$ cat src/rtl/uart_rx_oversample.sv
// Oversampling UART receiver (8 data bits, 1 stop, optional even parity via UART_RX_PARITY_EN).
// Latency: byte presented 1 clock after the stop-bit midpoint sample.
// Backpressure: single-entry output; a byte completing while the previous one is unaccepted is dropped (overrun pulse).
//
// Ports:
//   clock, reset      - system clock (rising edge), synchronous active-low reset
//   rx_in             - asynchronous serial line, idle high
//   data_out/_valid   - received byte and its valid flag, consumed when data_ready is high
//   data_ready        - downstream accepts data_out this cycle
//   frame_err         - one-clock pulse when the stop bit is sampled low
//   overrun           - one-clock pulse when a completed byte is dropped
//   parity_err        - one-clock pulse on parity mismatch (tied 0 unless UART_RX_PARITY_EN is defined)
module uart_rx_oversample #(
  parameter int CLKS_PER_BIT = 1252,
  parameter int SYNC_STAGES  = 2
) (
  input  logic       clock,
  input  logic       reset,
  input  logic       rx_in,
  output logic [7:0] data_out,
  output logic       data_valid,
  input  logic       data_ready,
  output logic       frame_err,
  output logic       overrun,
  output logic       parity_err
);

  localparam int TW = $clog2(CLKS_PER_BIT);
  localparam logic [TW-1:0] TICK_HALF = TW'(CLKS_PER_BIT / 2);
  localparam logic [TW-1:0] TICK_LAST = TW'(CLKS_PER_BIT - 1);

  typedef enum logic [2:0] {
    S_IDLE, S_START, S_DATA, S_PARITY, S_STOP, S_WAIT_HIGH
  } state_t;

  state_t                 state_q, state_d;
  logic [TW-1:0]          tick_q, tick_d;
  logic [2:0]             idx_q, idx_d;
  logic [7:0]             shift_q, shift_d;
  logic [SYNC_STAGES-1:0] sync_q;
  // fill_q tracks how many synchronizer stages hold real line samples since reset,
  // so the reset value of the sync flops is never mistaken for a high line.
  logic [SYNC_STAGES-1:0] fill_q;
  logic                   armed_q;
  logic                   rxs;
  logic                   done;
  logic                   stop_bad;
  logic [7:0]             data_out_q;
  logic                   data_valid_q;
  logic                   frame_err_q;
  logic                   overrun_q;

  assign rxs = sync_q[SYNC_STAGES-1];

  always_ff @(posedge clock) begin
    if (!reset) begin
      sync_q <= '1;
      fill_q <= '0;
    end else begin
      sync_q <= {sync_q[SYNC_STAGES-2:0], rx_in};
      fill_q <= {fill_q[SYNC_STAGES-2:0], 1'b1};
    end
  end

  // After reset, start detection stays disabled until the real line is seen high
  // in IDLE, so the tail of an interrupted frame cannot look like a start bit.
  always_ff @(posedge clock) begin
    if (!reset) begin
      armed_q <= 1'b0;
    end else if (state_q == S_IDLE && fill_q[SYNC_STAGES-1] && rxs) begin
      armed_q <= 1'b1;
    end
  end

`ifdef UART_RX_PARITY_EN
  logic par_q, par_d;
  logic par_bad;
  logic parity_err_q;
  // Even parity: data bits plus parity bit must XOR to zero.
  assign par_bad = ^{shift_q, par_q};
`endif

  always_comb begin
    state_d  = state_q;
    tick_d   = tick_q;
    idx_d    = idx_q;
    shift_d  = shift_q;
`ifdef UART_RX_PARITY_EN
    par_d    = par_q;
`endif
    done     = 1'b0;
    stop_bad = 1'b0;
    case (state_q)
      S_IDLE: begin
        if (armed_q && !rxs) begin
          state_d = S_START;
          tick_d  = '0;
        end
      end
      S_START: begin
        if (tick_q == TICK_HALF) begin
          tick_d  = '0;
          state_d = rxs ? S_IDLE : S_DATA;
        end else begin
          tick_d = tick_q + 1'b1;
        end
      end
      S_DATA: begin
        if (tick_q == TICK_LAST) begin
          tick_d         = '0;
          shift_d[idx_q] = rxs;
          idx_d          = idx_q + 3'd1;
          if (idx_q == 3'd7) begin
`ifdef UART_RX_PARITY_EN
            state_d = S_PARITY;
`else
            state_d = S_STOP;
`endif
          end
        end else begin
          tick_d = tick_q + 1'b1;
        end
      end
      S_PARITY: begin
`ifdef UART_RX_PARITY_EN
        if (tick_q == TICK_LAST) begin
          tick_d  = '0;
          par_d   = rxs;
          state_d = S_STOP;
        end else begin
          tick_d = tick_q + 1'b1;
        end
`else
        state_d = S_IDLE;
`endif
      end
      S_STOP: begin
        if (tick_q == TICK_LAST) begin
          tick_d = '0;
          if (rxs) begin
            done    = 1'b1;
            state_d = S_IDLE;
          end else begin
            stop_bad = 1'b1;
            state_d  = S_WAIT_HIGH;
          end
        end else begin
          tick_d = tick_q + 1'b1;
        end
      end
      S_WAIT_HIGH: begin
        if (rxs) state_d = S_IDLE;
      end
      default: state_d = S_IDLE;
    endcase
  end

  always_ff @(posedge clock) begin
    if (!reset) begin
      state_q <= S_IDLE;
      tick_q  <= '0;
      idx_q   <= '0;
      shift_q <= '0;
`ifdef UART_RX_PARITY_EN
      par_q   <= 1'b0;
`endif
    end else begin
      state_q <= state_d;
      tick_q  <= tick_d;
      idx_q   <= idx_d;
      shift_q <= shift_d;
`ifdef UART_RX_PARITY_EN
      par_q   <= par_d;
`endif
    end
  end

  always_ff @(posedge clock) begin
    if (!reset) begin
      data_out_q   <= 8'h00;
      data_valid_q <= 1'b0;
      frame_err_q  <= 1'b0;
      overrun_q    <= 1'b0;
`ifdef UART_RX_PARITY_EN
      parity_err_q <= 1'b0;
`endif
    end else begin
      frame_err_q <= stop_bad;
      overrun_q   <= done && data_valid_q && !data_ready;
`ifdef UART_RX_PARITY_EN
      parity_err_q <= done && par_bad;
`endif
      // A completing byte may replace one being accepted in the same cycle.
      if (done && (!data_valid_q || data_ready)) begin
        data_out_q   <= shift_q;
        data_valid_q <= 1'b1;
      end else if (data_valid_q && data_ready) begin
        data_valid_q <= 1'b0;
      end
    end
  end

  assign data_out   = data_out_q;
  assign data_valid = data_valid_q;
  assign frame_err  = frame_err_q;
  assign overrun    = overrun_q;
`ifdef UART_RX_PARITY_EN
  assign parity_err = parity_err_q;
`else
  assign parity_err = 1'b0;
`endif

endmodule

$ cat config.mk
export PLATFORM = ihp-sg13g2
export DESIGN_NAME = uart_rx_oversample
export DESIGN_NICKNAME = d
export VERILOG_FILES = /design/src/rtl/uart_rx_oversample.sv
export SDC_FILE = /design/constraint.sdc
export NUM_CORES = 1
export LEC_CHECK = 0
export BUFFER_PORTS_ARGS = -buffer_cell sg13g2_buf_4
export CORE_ASPECT_RATIO = 1.5
export CORE_UTILIZATION = 55
export CTS_BUF_LIST = sg13g2_buf_4 sg13g2_buf_8
export DETAILED_ROUTE_END_ITERATION = 10
export PLACE_DENSITY = 0.77
export SYNTH_ARGS = -nofsm -noshare
export SYNTH_HDL_FRONTEND = slang
export SYNTH_SLANG_ARGS = --single-unit
$ cat constraint.sdc
create_clock -name clock -period 1.7 [get_ports clock]
set_input_delay 0.51 -clock clock [delete_from_list [all_inputs] [get_ports clock]]
set_output_delay 0.51 -clock clock [all_outputs]
set_load 0.02 [all_outputs]
[After elaboration in Yosys (flattened, before gate mapping)]
Cells that the tools add are included.
Widths: inputs -> output; s select.
Storage, ports and cells
  register bits: 41
  bits of input ports: 4
  output and inout port bits: 12
  logic and storage cells: 72
Operators by class
  $add $sub $neg: 2
  order comparisons: 2
  equality and inequality tests: 13
  mux-type cells: 23
  reduce and logical (&&, ||, !) cells: 20
Operators with widths (count)
  $mux 11: 3
  $pmux 11 s3: 1
  $mux 3: 7
  $pmux 3 s5: 1
  $add 11x1->11 const B: 1
  $eq 11x10->1 const B: 1
  $eq 11x11->1 const B: 1
  $ne 2x2->1 const B: 5
  $eq 3x3->1 const B: 3
  $bwmux 8: 1
  $logic_and 1x1->1: 8
  $mux 1: 8
  $reduce_and 6->1: 1
  $lt 3x4->1 const B: 1
  $reduce_and 2->1: 2
  $add 3x1->3 const B: 1
  $demux 1 s3: 1
  $eq 3x1->1 const B: 1
  $eq 3x2->1 const B: 1
  $ge 3x1->1 const B: 1
  $logic_not 1->1: 3
  $logic_not 3->1: 1
  $reduce_and 3->1: 1
  $reduce_bool 3->1: 1
  5 further kinds: 5

[Longest topological paths before layout]
Gate-level depths: netlist (run 1).
  depth after elaboration: 5
  depth in mapped cells: 8
  depth with buffers taken out: 5

[Worst setup path before layout (run 1)]
Ideal clock, no wire load.
  path kind: input-to-reg
  start: input data_ready
  end: register data_out_q[1], in the netlist data_out[1]
  library setup time: 0.126 ns
  data arrival time: 1.139 ns
  required time: 1.574 ns
  path slack: 0.435 ns
  cell stages on the path: 6
  buffers on the path: 1
  cell sequence: nand2b_1 > nand4_1 > nor3_2 > buf_2 > nand2b_1 > a21oi_1
On the way
  longest elaborated chain between the ends: 2
RTL lines
  start: declaration: RTL line 22  | input logic data_ready,
  $logic_or 1x1->1: RTL line 194  | if (done && (!data_valid_q || data_ready)) begin
  $logic_and 1x1->1: RTL line 194
  end signal: assignment: RTL line 195  | data_out_q <= shift_q;
  end: declaration: RTL line 48  | logic [7:0] data_out_q;
No other way between the ends.
A chain may end at the register's enable or synchronous reset.

[Worst setup path in the final report (run 1)]
  start: register tick_q[5]
  end: register shift_q[6]
On the way
  longest elaborated chain between the ends: 2
RTL lines
  start: declaration: RTL line 37  | logic [TW-1:0] tick_q, tick_d;
  start signal: assignment: RTL line 169  | tick_q <= tick_d;
  $eq 11x11->1: RTL line 109  | if (tick_q == TICK_LAST) begin
  $reduce_and 2->1 (no source line)
  end signal: assignment: RTL line 171  | shift_q <= shift_d;
  end: declaration: RTL line 39  | logic [7:0] shift_q, shift_d;
No other way between the ends.

==> impl_metrics.toml, run 1 <==
[outcome]
outcome = "finished clean"

[timing]
max_freq_mhz = 740
tightest_slew_ns = 0.221
final_max_slew_viol_count = 0
final.min_clock_period_ns = 1.35
hold_viol = 0
clock_skew_ns = 0.00423
setup_viol = 0
rsz0062_at_grt = "false"
period_share_pct = 79.5
drv_fanout = 0
relSlewSlack_pct = 91.2
fin_setup_tns_ns = 0

[final_layout]
final_nets = 295
syn_to_final_growth_pct = 15.5
drive_gt1_share_pct = 8.45
fill_cells = 346
antenna_cells = 0

[pwr]
ir_worst_vdd_mv = 3.50
total_power_mw = 1.77
power-per-cell-area_nw_per_um2 = 396
leakagePower_nw = 157

[clock_tree]
postCtsSetupRepairBufs = 0
cts_tree = "built"
clockRootBuffer = "buf_4"
postCtsHoldBufs = 0
cts_sinks = 41
path_clk_slew_ns = 0.04
cts_resized = 0
h-tree-depth = 3
clock_path_buffers = 2
cts_buffers = 9
clk_latency_ns = 0.22

[floorplan]
pin_count = 16
core_area_sq_um = 6700
fp.dieH_microns = 138
die_w_microns = 104
initial_utilization_pct = 57.8
num_tap_cells = 0
num_rows = 26
dieArea_sq_um = 14300

[worst_setup_path]
cp_slowest_cell = "and4_1"
crit_type = "register to register"
critPathMaxStageDelay_ns = 0.28
critPathRequiredTime_ns = 1.81
worstSetupEndpointType = "register"
worstPathCellList = "nor2b_1 > and4_1 > and4_1 > nand4_1 > mux2_1"
crit_path_frequent_cell = "and4_1"
arrival_ns = 1.46
critPathMaxFanout = 8
worst_setup_path_start_kind = "register"

[global_routing]
globalRoutemetal3Util_pct = 7.77
grt.busiest_layer = "Metal2"
antenna_found_initial = 0
grt_pass1_vias = 1635
grt.overflow.total = 0
grtUsagemetal4_pct = 0.0668
grt_pass1_wl_microns = 9860
grtUsageTotal_pct = 6.27
grt_max_degree = 9
grt.metal2_usage_pct = 18.6

[logic_synthesis]
synth.distinct_cells = 27
syn_area_sq_um = 3870
postSynthCellCount = 227
ys_seq_area_share_pct = 51.9
synth_top_cell_by_area = "dfrbpq_1"
synth_seq_cells = 41
syn_area_per_cell_sq_um = 17.1
yosys-top-cells-area = "dfrbpq_1 (52%), and2_1 (5.4%), xor2_1 (4.1%), nand4_1 (3.9%), mux2_1 (3.7%)"
synth_top_area_share_pct = 51.9
yosysWarnings = 1

[min_path]
hold_class = "register to register"

[route]
drc = 0
vias = 1625
wirelength_microns = 5640
drtPass1Iterations = 4
postRouteAntennaNets = 0
post_drt_wl_per_cell_microns = 19.1
drt-initial-drc-count = 125
drt-metal2-wl_microns = 3460
via_per_inst = 5.49
wl_metal3_microns = 1920
wl_metal4_microns = 260

[placed_design]
dp_hpwl_microns = 4450
port_buffers = 14
gp_congestion = 0.437

[job]
maxCapViolations = 0
[cell usage in the layout, fill, tap and decap left out, drive strengths merged]
cell type	instances
mux2	8
nand2	19
xnor2	2
tiehi	41
nor3	11
nand3b	1
tielo	1
and2	23
nand2b	13
and4	5
a22oi	2
nand4	14
nor2	20
o21ai	3
xor2	11
nor2b	4
inv	12
a21oi	15
buf	36
nand3	7
a21o	5
and3	2
dfrbpq	41
[per-stage QoR]
stage	utilization, %	instances	cell area [sq um]	hold slack [ns]	setup WS [ns]
final	66.8	296	4470	0.265	0.349
after global routing	66.8	296	4470	0.274	0.218
after CTS	66.8	296	4470	0.269	0.343
after detailed placement	64.2	280	4300	0.255	0.226
after global placement	64.2	280	4300	0.254	0.273
after floorplan	-	267	4160	0.249	0.435
[flip-flops by register name (all words and copies together), names as in the netlist]
signal / count
armed_q: 1
data_out: 8
data_valid: 1
fill_q: 2
frame_err: 1
idx_q: 3
overrun: 1
shift_q: 8
state_q: 3
sync_q: 2
tick_q: 11
[area by class of cell]
type,instances,area (sq um),share of cell area (%)
clock buffer,9,131,2.92
clock inverter,7,38.1,0.852
inverter,5,27.2,0.609
multi-input combinational,165,1670,37.2
sequential,41,2010,44.9
tie,42,305,6.82
timing repair buffer,27,298,6.65
[synth_stat cells]
| cell type | number |
|---|---|
| buf_2 | 3 |
| nand3_1 | 7 |
| nand4_1 | 14 |
| mux2_1 | 8 |
| nand2_1 | 19 |
| xor2_1 | 11 |
| nor2b_1 | 4 |
| o21ai_1 | 3 |
| inv_1 | 5 |
| tiehi | 1 |
| nor2_1 | 19 |
| dfrbpq_1 | 41 |
| buf_1 | 8 |
| buf_8 | 3 |
| tielo | 1 |
| a22oi_1 | 2 |
| nor3_1 | 10 |
| nor3_2 | 1 |
| nand3b_1 | 1 |
| a21o_1 | 5 |
| nor2_2 | 1 |
| and4_1 | 5 |
| and3_1 | 2 |
| and2_1 | 23 |
| nand2b_1 | 13 |
| a21oi_1 | 15 |
| xnor2_1 | 2 |
[logic make-up (layout without fill, tap and decap cells)]
group,Yosys count,after routing,synth area share [%]
buf+inv,19,48,4.73
xor+xnor,13,13,4.87
mux,8,8,3.75
compound gates,25,25,6.42
other cells,2,42,0.375
simple gates,119,119,28.0
flops,41,41,51.9
[final timing paths]
check,startpoint,end,slack [ns],cells past startpoint
setup / recovery,tick_q[5],shift_q[6],0.35,5
hold / removal,fill_q[0],fill_q[1],0.27,1
setup reg to reg,tick_q[5],shift_q[6],0.35,5
hold reg to reg,fill_q[0],fill_q[1],0.27,1
[power by group]
group	internal [mW]	total, mW	switching (mW)
combinational	0.0125	0.0416	0.0291
sequential	1.30	1.31	0.00318
clock	0.207	0.424	0.217
[routing by layer]
metal	share of wire, %	up-vias
Metal4	4.6	0
Metal5	0	-
Metal1	-	891
Metal2	61	694
Metal3	34	40
[worst max-delay path, delay by kind of cell, from the launching register on]
family	cells	cell delay (ns)
and+or+nand+nor	4	0.88
DFF	1	0.21
muxes	1	0.16
Power figures use the tool's default switching activity.
==> run 2, diff against run 1 <==
==> constraint.sdc (replaced) <==
create_clock -name clock -period 1.3 [get_ports clock]
set_input_delay 0.39 -clock clock [delete_from_list [all_inputs] [get_ports clock]]
set_output_delay 0.39 -clock clock [all_outputs]
set_load 0.02 [all_outputs]
==> impl_metrics.toml, run 2 (synthesis gave the netlist of run 1 again) <==
[timing]
rsz0062_at_grt = "false"
relSlewSlack_pct = 92.9
setup_viol = 0
period_share_pct = 92.5
final_max_slew_viol_count = 0
clock_skew_ns = 0.00325
fin_setup_tns_ns = 0
final.min_clock_period_ns = 1.20
tightest_slew_ns = 0.177
hold_viol = 0
max_freq_mhz = 832
drv_fanout = 0
whs_ns = 0.270

[route]
drtPass1Iterations = 4
drt-initial-drc-count = 110
drc = 0
postRouteAntennaNets = 0
via_per_inst = 5.45
post_drt_wl_per_cell_microns = 19.7
vias = 1678
wirelength_microns = 6080

[global_routing]
antenna_found_initial = 0
grt.overflow.total = 0
grt_pass1_wl_microns = 10300
grt_max_degree = 9
grt_pass1_vias = 1743
grtUsageTotal_pct = 6.59

[final_layout]
final_nets = 307
syn_to_final_growth_pct = 18.9
largest-register = "tick_q"
final_cell_area_sq_um = 4600
final_cell_mix = "dfrbpq_1 (41), tiehi (41), and2_1 (23), buf_4 (23)"
largest_register_ffs = 11
drive_gt1_share_pct = 10.7
antenna_cells = 0

[floorplan]
num_rows = 26
pin_count = 16
num_tap_cells = 0
initial_utilization_pct = 57.8
dieArea_sq_um = 14300
core_area_sq_um = 6700
fp.dieH_microns = 138
die_w_microns = 104

[clock_tree]
clock_path_buffers = 2
clockRootBuffer = "buf_4"
cts_sinks = 41
cts_buffers = 9
postCtsHoldBufs = 0
clk_latency_ns = 0.22
path_clk_slew_ns = 0.04
h-tree-depth = 3
cts_tree = "built"

[placed_design]
postPlaceCellArea_sq_um = 4420
dp_hpwl_microns = 4940
port_buffers = 14
gp_congestion = 0.453

[worst_setup_path]
crit_path_start = "state_q[1]"
worstSetupEndpointType = "register"
worst_setup_path_start_kind = "register"
arrival_ns = 1.29
critPathMaxFanout = 8
crit_type = "register to register"
critPathRequiredTime_ns = 1.39
worstReg2RegStart = "state_q[1]"

[min_path]
worstHoldStart = "sync_q[0]"
hold_class = "register to register"

[pwr]
leakagePower_nw = 152
ir_worst_vdd_mv = 4.67
power-per-cell-area_nw_per_um2 = 503

[outcome]
outcome = "finished clean"

[job]
maxCapViolations = 0
-- run 2: changes by cell type in the layout (fill, tap and decap cells not counted) --
cell	change
and4_1	-1
and4_2	+1
buf_1	+6
buf_2	+4
buf_8	+2
nor2b_1	-1
nor2b_2	+1
-- run 2: path summary, 6_finish.rpt --
check / slack [ns] / to / cells past startpoint
max: 0.1 / tick_q[5] / 7
max reg2reg: 0.1 / tick_q[5] / 7
min reg2reg: 0.27 / sync_q[1] / 1
min: 0.27 / sync_q[1] / 1
-- run 2: power by group --
group	switching, mW	internal (mW)
clock	0.278	0.270
combinational	0.0398	0.0175
sequential	0.00429	1.71
total	0.322	1.99
-- run 2: repair_timing --
item / CTS / global route
endpoints found under the hold margin: 0 / 0
setup buffers: 0 / 1
gates resized for setup: 0 / 2
setup endpoints to repair: 0 / 11
-- run 2: final cells by class --
cell class                 instances  area (sq um)
clock buffer                       9           131
clock inverter                     7          38.1
fill                             329          2090
inverter                           5          27.2
multi-input combinational        165          1670
sequential                        41          2010
tie                               42           305
timing repair buffer              39           425
-- run 2: critical path: stages, from the launching register on --
cell and delay, ns:
dfrbpq_1 0.20, buf_8 0.09, o21ai_1 0.11, and3_1 0.16
buf_2 0.13, nand4_1 0.16, xor2_1 0.13, nor3_1 0.09
-- run 2: routing by layer --
layer | GRT usage [%] | routed length (microns)
Metal5 | 0 | 0
Metal4 | 0.635 | 317
Metal3 | 7.09 | 1820
Metal2 | 20.4 | 3940
-- run 2: metrics by stage --
step	setup slack (ns)	total power, mW	instances	utilization (%)
CTS	0.0454	2.33	307	68.5
global placement	0.0452	1.79	291	66.0
detailed placement	0.0153	1.79	291	66.0
floorplan	0.0947	1.77	267	-
global route	0.00877	2.40	308	68.7
finish	0.0977	2.32	308	68.7
==> run 3, diff against run 2 <==
==> constraint.sdc (replaced) <==
create_clock -name clock -period 1.5 [get_ports clock]
set_input_delay 0.45 -clock clock [delete_from_list [all_inputs] [get_ports clock]]
set_output_delay 0.45 -clock clock [all_outputs]
set_load 0.02 [all_outputs]
==> impl_metrics.toml, run 3 (synthesis gave the netlist of run 1 again) <==
[final_layout]
fill_cells = 359
multi_input_area_sq_um = 1670
syn_to_final_growth_pct = 16.1
largest_register_ffs = 11
final-seq-area_sq_um = 2010
final_nets = 298
fin_util_pct = 67.1
antenna_cells = 0
drive_gt1_share_pct = 8.70
largest-register = "tick_q"
final_cell_mix = "dfrbpq_1 (41), tiehi (41), and2_1 (23), buf_4 (23)"
final_cells = 299

[timing]
hold_viol = 0
final_max_slew_viol_count = 0
relSlewSlack_pct = 90.5
rsz0062_at_grt = "false"
drv_fanout = 0
final.min_clock_period_ns = 1.34
period_share_pct = 89.5
fin_setup_tns_ns = 0
clock_skew_ns = 0.00297
worst_slack_ns = 0.158
max_freq_mhz = 745
tightest_slew_ns = 0.238
setup_viol = 0

[min_path]
hold_class = "register to register"

[global_routing]
grt_pass1_vias = 1603
grt.overflow.total = 0
grt_max_degree = 9
grtUsageTotal_pct = 6.52
grt_pass1_wl_microns = 10100
antenna_found_initial = 0

[worst_setup_path]
cp_slowest_cell = "and4_1"
crit_type = "register to register"
critPathMaxStageDelay_ns = 0.27
crit_buf_inv = 0
critPathMaxFanout = 8
critPathRequiredTime_ns = 1.61
cp_top_family = "simple AND/OR/NAND/NOR gates"
worst_setup_path_start_kind = "register"
worstPathCellList = "nor2b_1 > and4_1 > and4_1 > nand4_1 > mux2_1"
worstSetupEndpointType = "register"
crit_path_frequent_cell = "and4_1"
arrival_ns = 1.46

[pwr]
comb_power_share_pct = 2.4
p_int_mw = 1.73
clock_power_share_pct = 24.1
leakagePower_nw = 152
swShare_pct = 14.4
seqPwrFrac_pct = 73.5
power-per-cell-area_nw_per_um2 = 449
p_switching_mw = 0.290
ir_worst_vdd_mv = 4.38

[floorplan]
num_tap_cells = 0
die_w_microns = 104
num_rows = 26
core_area_sq_um = 6700
pin_count = 16
initial_utilization_pct = 57.8
fp.dieH_microns = 138
dieArea_sq_um = 14300

[clock_tree]
cts_tree = "built"
cts_resized = 0
clockRootBuffer = "buf_4"
cts_buffers = 9
h-tree-depth = 3
postCtsHoldBufs = 0
clock_path_buffers = 2
path_clk_slew_ns = 0.04
postCtsSetupRepairBufs = 0
cts_sinks = 41
clk_latency_ns = 0.23

[route]
postRouteAntennaNets = 0
drc = 0
drtPass1Iterations = 4
via_per_inst = 5.61
wirelength_microns = 6040
post_drt_wl_per_cell_microns = 20.2
drt-initial-drc-count = 141
vias = 1678

[outcome]
outcome = "finished clean"

[placed_design]
gp_congestion = 0.438
port_buffers = 14
pre_cts_slack_ns = 0.159
dp_hpwl_microns = 4870
post-place-cells = 283

[job]
maxCapViolations = 0
[run 3: cell type report]
cell class	count	share of cell area (%)
Tie cell	42	6.78
Multi-Input combinational cell	165	37.0
Timing Repair Buffer	30	7.14
Sequential cell	41	44.7
Clock buffer	9	2.91
Clock inverter	7	0.847
Inverter	5	0.605
[run 3: worst reg2reg max path: cells and delay by family, from the launching register on]
kind             cells  stage delay [ns]
AND/OR/NAND/NOR      4             0.86
flip-flops           1             0.21
multiplexers         1             0.16
[run 3: worst paths after layout]
kind | startpoint | end | slack (ns) | cells past startpoint
worst max-delay path | tick_q[5] | shift_q[6] | 0.16 | 5
worst min-delay path | fill_q[0] | fill_q[1] | 0.27 | 1
worst max register to register | tick_q[5] | shift_q[6] | 0.16 | 5
worst min register to register | fill_q[0] | fill_q[1] | 0.27 | 1
[run 3: power by group through the flow]
stage / registers, mW / logic (mW) / clock network [mW]
detailed placement: 1.50 / 0.0470 / 0
CTS: 1.48 / 0.0472 / 0.501
global placement: 1.50 / 0.0464 / 0
floorplan: 1.50 / 0.0349 / 0
finish: 1.48 / 0.0490 / 0.486
global route: 1.48 / 0.0566 / 0.554
[run 3: metrics by stage]
step	area [sq um]	hold WS [ns]	power (mW)
global placement	4330	0.253	1.55
finish	4500	0.271	2.02
detailed placement	4330	0.264	1.55
CTS	4500	0.275	2.03
floorplan	4160	0.249	1.53
global route	4500	0.285	2.09
[run 3: metal layers]
metal	vias to the layer above	GRT usage, %	wire, microns
Metal5	-	0	0
Metal4	0	0.201	341
Metal3	60	7.32	1980
Metal2	721	20.2	3720
Metal1	897	-	-
